$ cat src/rtl/data_mem_arbiter.sv
// Two-port round-robin arbiter for a shared single-port data memory; fixed 3-cycle access.
// Optional DMARB_ADDR_CHECK_EN: out-of-range addresses are blocked and acked with an error.
module data_mem_arbiter #(
  parameter int DW    = 32,
  parameter int DEPTH = 64
) (
  input  logic          clk,
  input  logic          rst,
  input  logic          p0_req,
  input  logic          p0_we,
  input  logic [DW-1:0] p0_addr,
  input  logic [DW-1:0] p0_wd,
  output logic          p0_ack,
  output logic [DW-1:0] p0_rd,
  output logic          p0_err,
  input  logic          p1_req,
  input  logic          p1_we,
  input  logic [DW-1:0] p1_addr,
  input  logic [DW-1:0] p1_wd,
  output logic          p1_ack,
  output logic [DW-1:0] p1_rd,
  output logic          p1_err,
  output logic          mem_we,
  output logic [DW-1:0] mem_a,
  output logic [DW-1:0] mem_wd,
  input  logic [DW-1:0] mem_rd,
  output logic          busy
);

  typedef enum logic [1:0] {IDLE, ACCESS, RESP} state_t;

  typedef struct packed {
    logic          we;
    logic [DW-1:0] addr;
    logic [DW-1:0] wd;
  } req_t;

  state_t        state, nxt;
  req_t          lat, sel;
  logic          gnt, gnt_nxt, last, req_any, addr_bad;
  logic [DW-1:0] rsp;

`ifdef DMARB_ADDR_CHECK_EN
  localparam logic [DW-1:0] DEPTH_W = DW'(DEPTH);
  logic rsp_err;
  assign addr_bad = (lat.addr >= DEPTH_W);
`else
  assign addr_bad = 1'b0;
`endif

  // Contention goes to the port not served last; a lone requester always wins.
  assign req_any = p0_req | p1_req;
  assign gnt_nxt = (p0_req & p1_req) ? ~last : p1_req;
  assign sel     = gnt_nxt ? req_t'{p1_we, p1_addr, p1_wd} : req_t'{p0_we, p0_addr, p0_wd};

  always_ff @(posedge clk) begin
    if (rst) begin
      state <= IDLE;
      lat   <= '0;
      gnt   <= 1'b0;
      last  <= 1'b1;
      rsp   <= '0;
`ifdef DMARB_ADDR_CHECK_EN
      rsp_err <= 1'b0;
`endif
    end else begin
      state <= nxt;
      case (state)
        IDLE: if (req_any) begin
          lat  <= sel;
          gnt  <= gnt_nxt;
          last <= gnt_nxt;
        end
        ACCESS: begin
          // mem_rd still shows the pre-write word during a store, so stores return the data written.
          rsp <= addr_bad ? '0 : (lat.we ? lat.wd : mem_rd);
`ifdef DMARB_ADDR_CHECK_EN
          rsp_err <= addr_bad;
`endif
        end
        default: ;
      endcase
    end
  end

  always_comb begin
    nxt    = state;
    mem_we = 1'b0;
    mem_a  = '0;
    mem_wd = '0;
    p0_ack = 1'b0;
    p0_rd  = '0;
    p0_err = 1'b0;
    p1_ack = 1'b0;
    p1_rd  = '0;
    p1_err = 1'b0;
    case (state)
      IDLE: if (req_any) nxt = ACCESS;
      ACCESS: begin
        nxt    = RESP;
        mem_we = lat.we & ~addr_bad;
        mem_a  = addr_bad ? '0 : lat.addr;
        mem_wd = lat.wd;
      end
      RESP: begin
        nxt    = IDLE;
        p0_ack = ~gnt;
        p1_ack = gnt;
        p0_rd  = gnt ? '0 : rsp;
        p1_rd  = gnt ? rsp : '0;
`ifdef DMARB_ADDR_CHECK_EN
        p0_err = ~gnt & rsp_err;
        p1_err = gnt & rsp_err;
`endif
      end
      default: nxt = IDLE;
    endcase
  end

  assign busy = (state != IDLE);

endmodule

$ cat config.mk
export PLATFORM = ihp-sg13g2
export DESIGN_NAME = data_mem_arbiter
export DESIGN_NICKNAME = d
export VERILOG_FILES = /design/src/rtl/data_mem_arbiter.sv
export SDC_FILE = /design/constraint.sdc
export NUM_CORES = 1
export LEC_CHECK = 0
export BUFFER_PORTS_ARGS = -buffer_cell sg13g2_buf_2
export CAP_MARGIN = 30
export CORE_UTILIZATION = 50
export CTS_BUF_LIST = sg13g2_buf_4 sg13g2_buf_8 sg13g2_buf_16
export DETAILED_ROUTE_END_ITERATION = 8
export GPL_TIMING_DRIVEN = 0
export PLACE_DENSITY = 0.82
export RECOVER_POWER = 25
export SYNTH_ARGS = -nofsm -noshare
export SYNTH_HDL_FRONTEND = slang
export SYNTH_SLANG_ARGS = --single-unit
$ cat constraint.sdc
create_clock -name clk -period 2 [get_ports clk]
set_input_delay 0.3 -clock clk [delete_from_list [all_inputs] [get_ports clk]]
set_output_delay 0.3 -clock clk [all_outputs]
set_load 0.01 [all_outputs]
* Word level (Yosys, flattened, before mapping)
Index checks and enable logic that the tools add are counted.
** Storage, ports and cells
- Register bits :: 101
- Bits of input ports :: 166
** Cells by class
- Equality and inequality tests :: 3
- Mux-type cells :: 14
- Bitwise gates (word level) :: 4
- Reduce and logical (&&, ||, !) cells :: 3
** Operators with widths (number)
- 2-to-1 mux 32 bit :: 7
- 2-to-1 mux 65 bit :: 1
- 2-to-1 mux 1 bit :: 4
- case mux 2 bit (2 select lines) :: 1
- == test 2 x 1 -> 1 bit, second input constant :: 1
- == test 2 bit, second input constant :: 1
- logical NOT 2 bit :: 1
- 2-to-1 mux 2 bit :: 1
- inequality test 2 bit, second input constant :: 1
- NOT 1 bit :: 2
- AND reduction 2 bit :: 1
- nonzero test 2 bit :: 1
- bitwise AND 1 bit :: 1
- bitwise OR 1 bit :: 1

* Logic depth before layout (Yosys ltp)
- Depth in word-level cells :: 3
- Depth in mapped cells :: 7
- Depth with buffers taken out :: 4

* Worst setup path after synthesis
OpenSTA, ideal clock, no wires.
- Path type :: register to output
- From :: register state[1]
- To :: output port p0_rd[17]
- Arrival :: 714 ps
- Required time :: 1700 ps
- Setup slack :: 986 ps
- Stages on the path, launching flop included :: 5
- Buffers on the path :: 1
- Cells stage by stage :: dfrbpq_1 -> inv_1 -> nor3_2 -> buf_1 -> and2_1
** Between the ends
- Word-level cells in the longest chain between the ends :: 2
** Ends and longest elaborated chain
- start, declared :: line 38 : state_t state, nxt;
- start signal, assigned :: line 67 : state <= nxt;
- == test 2 bit :: line 97 : case (state)
- 2-to-1 mux 32 bit :: line 97
- end, declared :: line 14 : output logic [DW-1:0] p0_rd,
No other way between the ends.

* Worst setup path after layout
- From :: register state[1]
- To :: output port mem_a[16]
** Between the ends
- Word-level cells in the longest chain between the ends :: 2
** Ends and longest elaborated chain
- == test 2 x 1 -> 1 bit :: line 97
- 2-to-1 mux 32 bit :: line 97
- end, declared :: line 24 : output logic [DW-1:0] mem_a,
No other way between the ends.

==> metrics.yaml <==
antennaDiodeCount: 0
dieWidth_um: 189
r2r_slack_ps: 420
wl_metal3_um: 15500
viasPerCell: 5.72
critical_path.most_common_cell: "buf_2"
core_mm2: 0.0232
die_y_um: 189
path_cells: "nand2b_1, buf_2, buf_2, buf_2, buf_2, buf_1, nor2_1, buf_2"
final_antenna_net_count: 0
drcViolationCount: 0
slowest_stage: "dfrbpq_1"
grt_usage_pct: 13.3
slew_violations: 0
fin_setup_tns_ps: 0
fmax_mhz: 552
post-dp-hpwl_um: 30400
synth_compound_area_share_pct: 21.2
whs_endpoint: "rsp[0]"
synth-xor-area-share_pct: 0
critPathCaptureType: "primary output"
hp-class: "primary input to register"
ir_worst_vdd_v: 0.00346
clock-sinks: 101
gp_congestion: 0.591
clk_pin_slew_ps: 30
worstPathArrival_ps: 1510
grt_antenna_before_repair: 0
cp-start-kind: "register"
leakagePower_nw: 513
violations: "fanout limit"
grt.overflow.total: 0
skew_ps: 9.35
routed-via-count: 7545
setup_viol: 0
netlist_instances: 805
reg2reg_depth: 8
grt_pass1_wl_um: 53600
final_nets: 1475
total_power_mw: 5.89
combPwrFrac_pct: 16.9
power_frac_seq_pct: 52.0
drive_gt1_share_pct: 26.8
cp_slowest_stage_delay_ps: 230
wl_metal4_um: 1870
path_buf_inv: 6
status: "complete, but fails checks"
p_per_area_mw_per_mm2: 353
crit_fanout: 8
routedWlPerCell_um: 27.5
p_sw_share_pct: 21.1
start_util_pct: 51.1
p_switching_mw: 1.24
synth-seq-cells: 101
ctsRootBufferMaster: "buf_8"
row_count: 40
wl_um: 36200
metal2_length_um: 18800
drv_fanout: 1
maxCapViolCount: 0
crit_family: "buffers and inverters"
r2r-start: "state[0]"
clock_path_buffers: 2
drtPass1Iterations: 5
hold_viol_final: 0
syn_area_mm2: 0.0119
grt_pass1_vias: 7539
n_tap_cell: 0
syn_area_per_cell_um2: 14.7
io_buffers: 295
multi_input_area_mm2: 0.00563
fillers: 1164
max_slew_margin_pct: 88.9
insertion_delay_ps: 300
min_path_cells: 2
drt_iter0_drc: 615
clock_power_share_pct: 31.1
synth-simple-area-share_pct: 21.4
crit_required_ps: 1700
die-area_mm2: 0.0358
synth_comb_area_leader: "simple AND/OR/NAND/NOR gates"
yosysWarnings: 1
hold_buffers: 0
tritoncts: "built"
p_int_mw: 4.64
stdcell_area_mm2: 0.0167
ff_latch_area_mm2: 0.00495
area.growth.synth_to_final_pct: 40.5
dpl-instance-area_mm2: 0.0159
fin_crit_ps: 1810
finalCritPeriodShare_pct: 90.5
rsz0062_at_grt: "false"
io_pins: 300
synth.yosys.seq_area_share_pct: 41.7
htreeDepth: 4
reg2reg_to: "lat[28]"
tightest_slew_ps: 279
routed.top_layer: "Metal5"
cts_buffers: 17
hold_start: "rst"
crit_type: "register to primary output"
grt_max_degree: 17
synth_mux_area_share_pct: 4.89
synth_cell_types: 23
## worst max path at each step
| stage | from | end | slack [ps] | cells past startpoint |
|---|---|---|---|---|
| after floorplan | state[1] | p0_rd[17] | 990 | 4 |
| after global placement | state[1] | p0_rd[29] | 660 | 5 |
| after detailed placement | p0_req | lat[0] | 360 | 9 |
| after CTS | state[1] | mem_a[20] | 100 | 8 |
| after global routing | state[1] | mem_a[13] | 70 | 8 |
| final | state[1] | mem_a[16] | 190 | 8 |
## layout by cell type, fill, tap and decap left out, types with 2 or more instances in the layout
cell type  Yosys  layout
buf_2         37     322
nor3_1        32      32
dfrbpq_1     101     101
nand2_1        2       2
a21oi_1        2       2
tielo          1       2
nor2_1       132     133
tiehi          1     101
buf_1         44     148
nor3_2         2       2
mux2_1        32      32
buf_16         0      16
o21ai_1       67      67
and2_1       130     130
buf_8          1       2
buf_4         15       9
nor2b_1        2       2
inv_1         68      80
a221oi_1     130     130
## cells in the mapped netlist
master	instances	share of area (%)
nor2_1	132	8.1
a221oi_1	130	16
and2_1	130	9.9
dfrbpq_1	101	42
inv_1	68	3.1
o21ai_1	67	5.1
buf_1	44	2.7
buf_2	37	2.8
mux2_1	32	4.9
nor3_1	32	2.4
buf_4	15	1.8
a21oi_1	2	0.15
inv_2	2	0.12
nand2_1	2	0.12
nor2b_1	2	0.15
nor3_2	2	0.28
buf_8	1	0.20
nand2b_1	1	0.076
nand2b_2	1	0.12
nand3_1	1	0.076
nor2_2	1	0.092
tiehi	1	0.061
tielo	1	0.061
## per-layer routing
metal | vias to the layer above | global-route usage, %
Metal4 | 6 | 0.550
Metal5 | - | 0
Metal3 | 313 | 20.1
Metal2 | 3396 | 34.1
Metal1 | 3830 | -
## flip-flops by register name, summed over array words and instances, names as in the netlist
signal	cells
lat	65
last	1
rsp	32
state	2
gnt	1
## area by class of cell
class / instances / share of cell area [%]
Sequential cell: 101 / 29.7
Clock buffer: 17 / 4.49
Tie cell: 103 / 4.48
Buffer: 97 / 5.06
Multi-Input combinational cell: 535 / 33.7
Inverter: 70 / 2.30
Timing Repair Buffer: 384 / 19.9
Clock inverter: 11 / 0.359
## metrics by stage
step	utilization, %	std cells	worst slack [ps]	hold slack [ps]
6_report	71.8	1318	190	156
5_1_grt	71.8	1318	69.7	141
4_1_cts	72.0	1317	100	141
3_5_place_dp	68.6	1289	364	302
3_3_place_gp	65.8	1201	664	298
2_1_floorplan	-	906	986	286
## cells by family after synthesis
logic type / count (synthesis)
buf+inv: 167
mux: 32
compound gates: 199
simple gates: 304
other cells: 2
flops: 101
## power by group through the flow
stage | Combinational [mW] | Sequential (mW) | Clock (mW)
after floorplan | 0.602 | 3.06 | 0
after global placement | 0.903 | 3.08 | 0
after detailed placement | 0.989 | 3.09 | 0
after CTS | 0.995 | 3.06 | 1.85
after global routing | 1.10 | 3.08 | 1.93
final | 0.994 | 3.06 | 1.83
## worst reg2reg max path: cells and delay by family, from the launching register on
| family | cells | stage delay (ps) |
|---|---|---|
| buffers and inverters | 5 | 770 |
| and+or+nand+nor | 2 | 280 |
| AOI/OAI and AO/OA | 1 | 200 |
| DFF | 1 | 180 |
## timing repair
item	in CTS	in global routing
resized for setup	0	1
setup buffers	0	0
hold endpoints to repair	0	0
setup endpoints to repair	0	11
(Power assumes the default switching activity.)
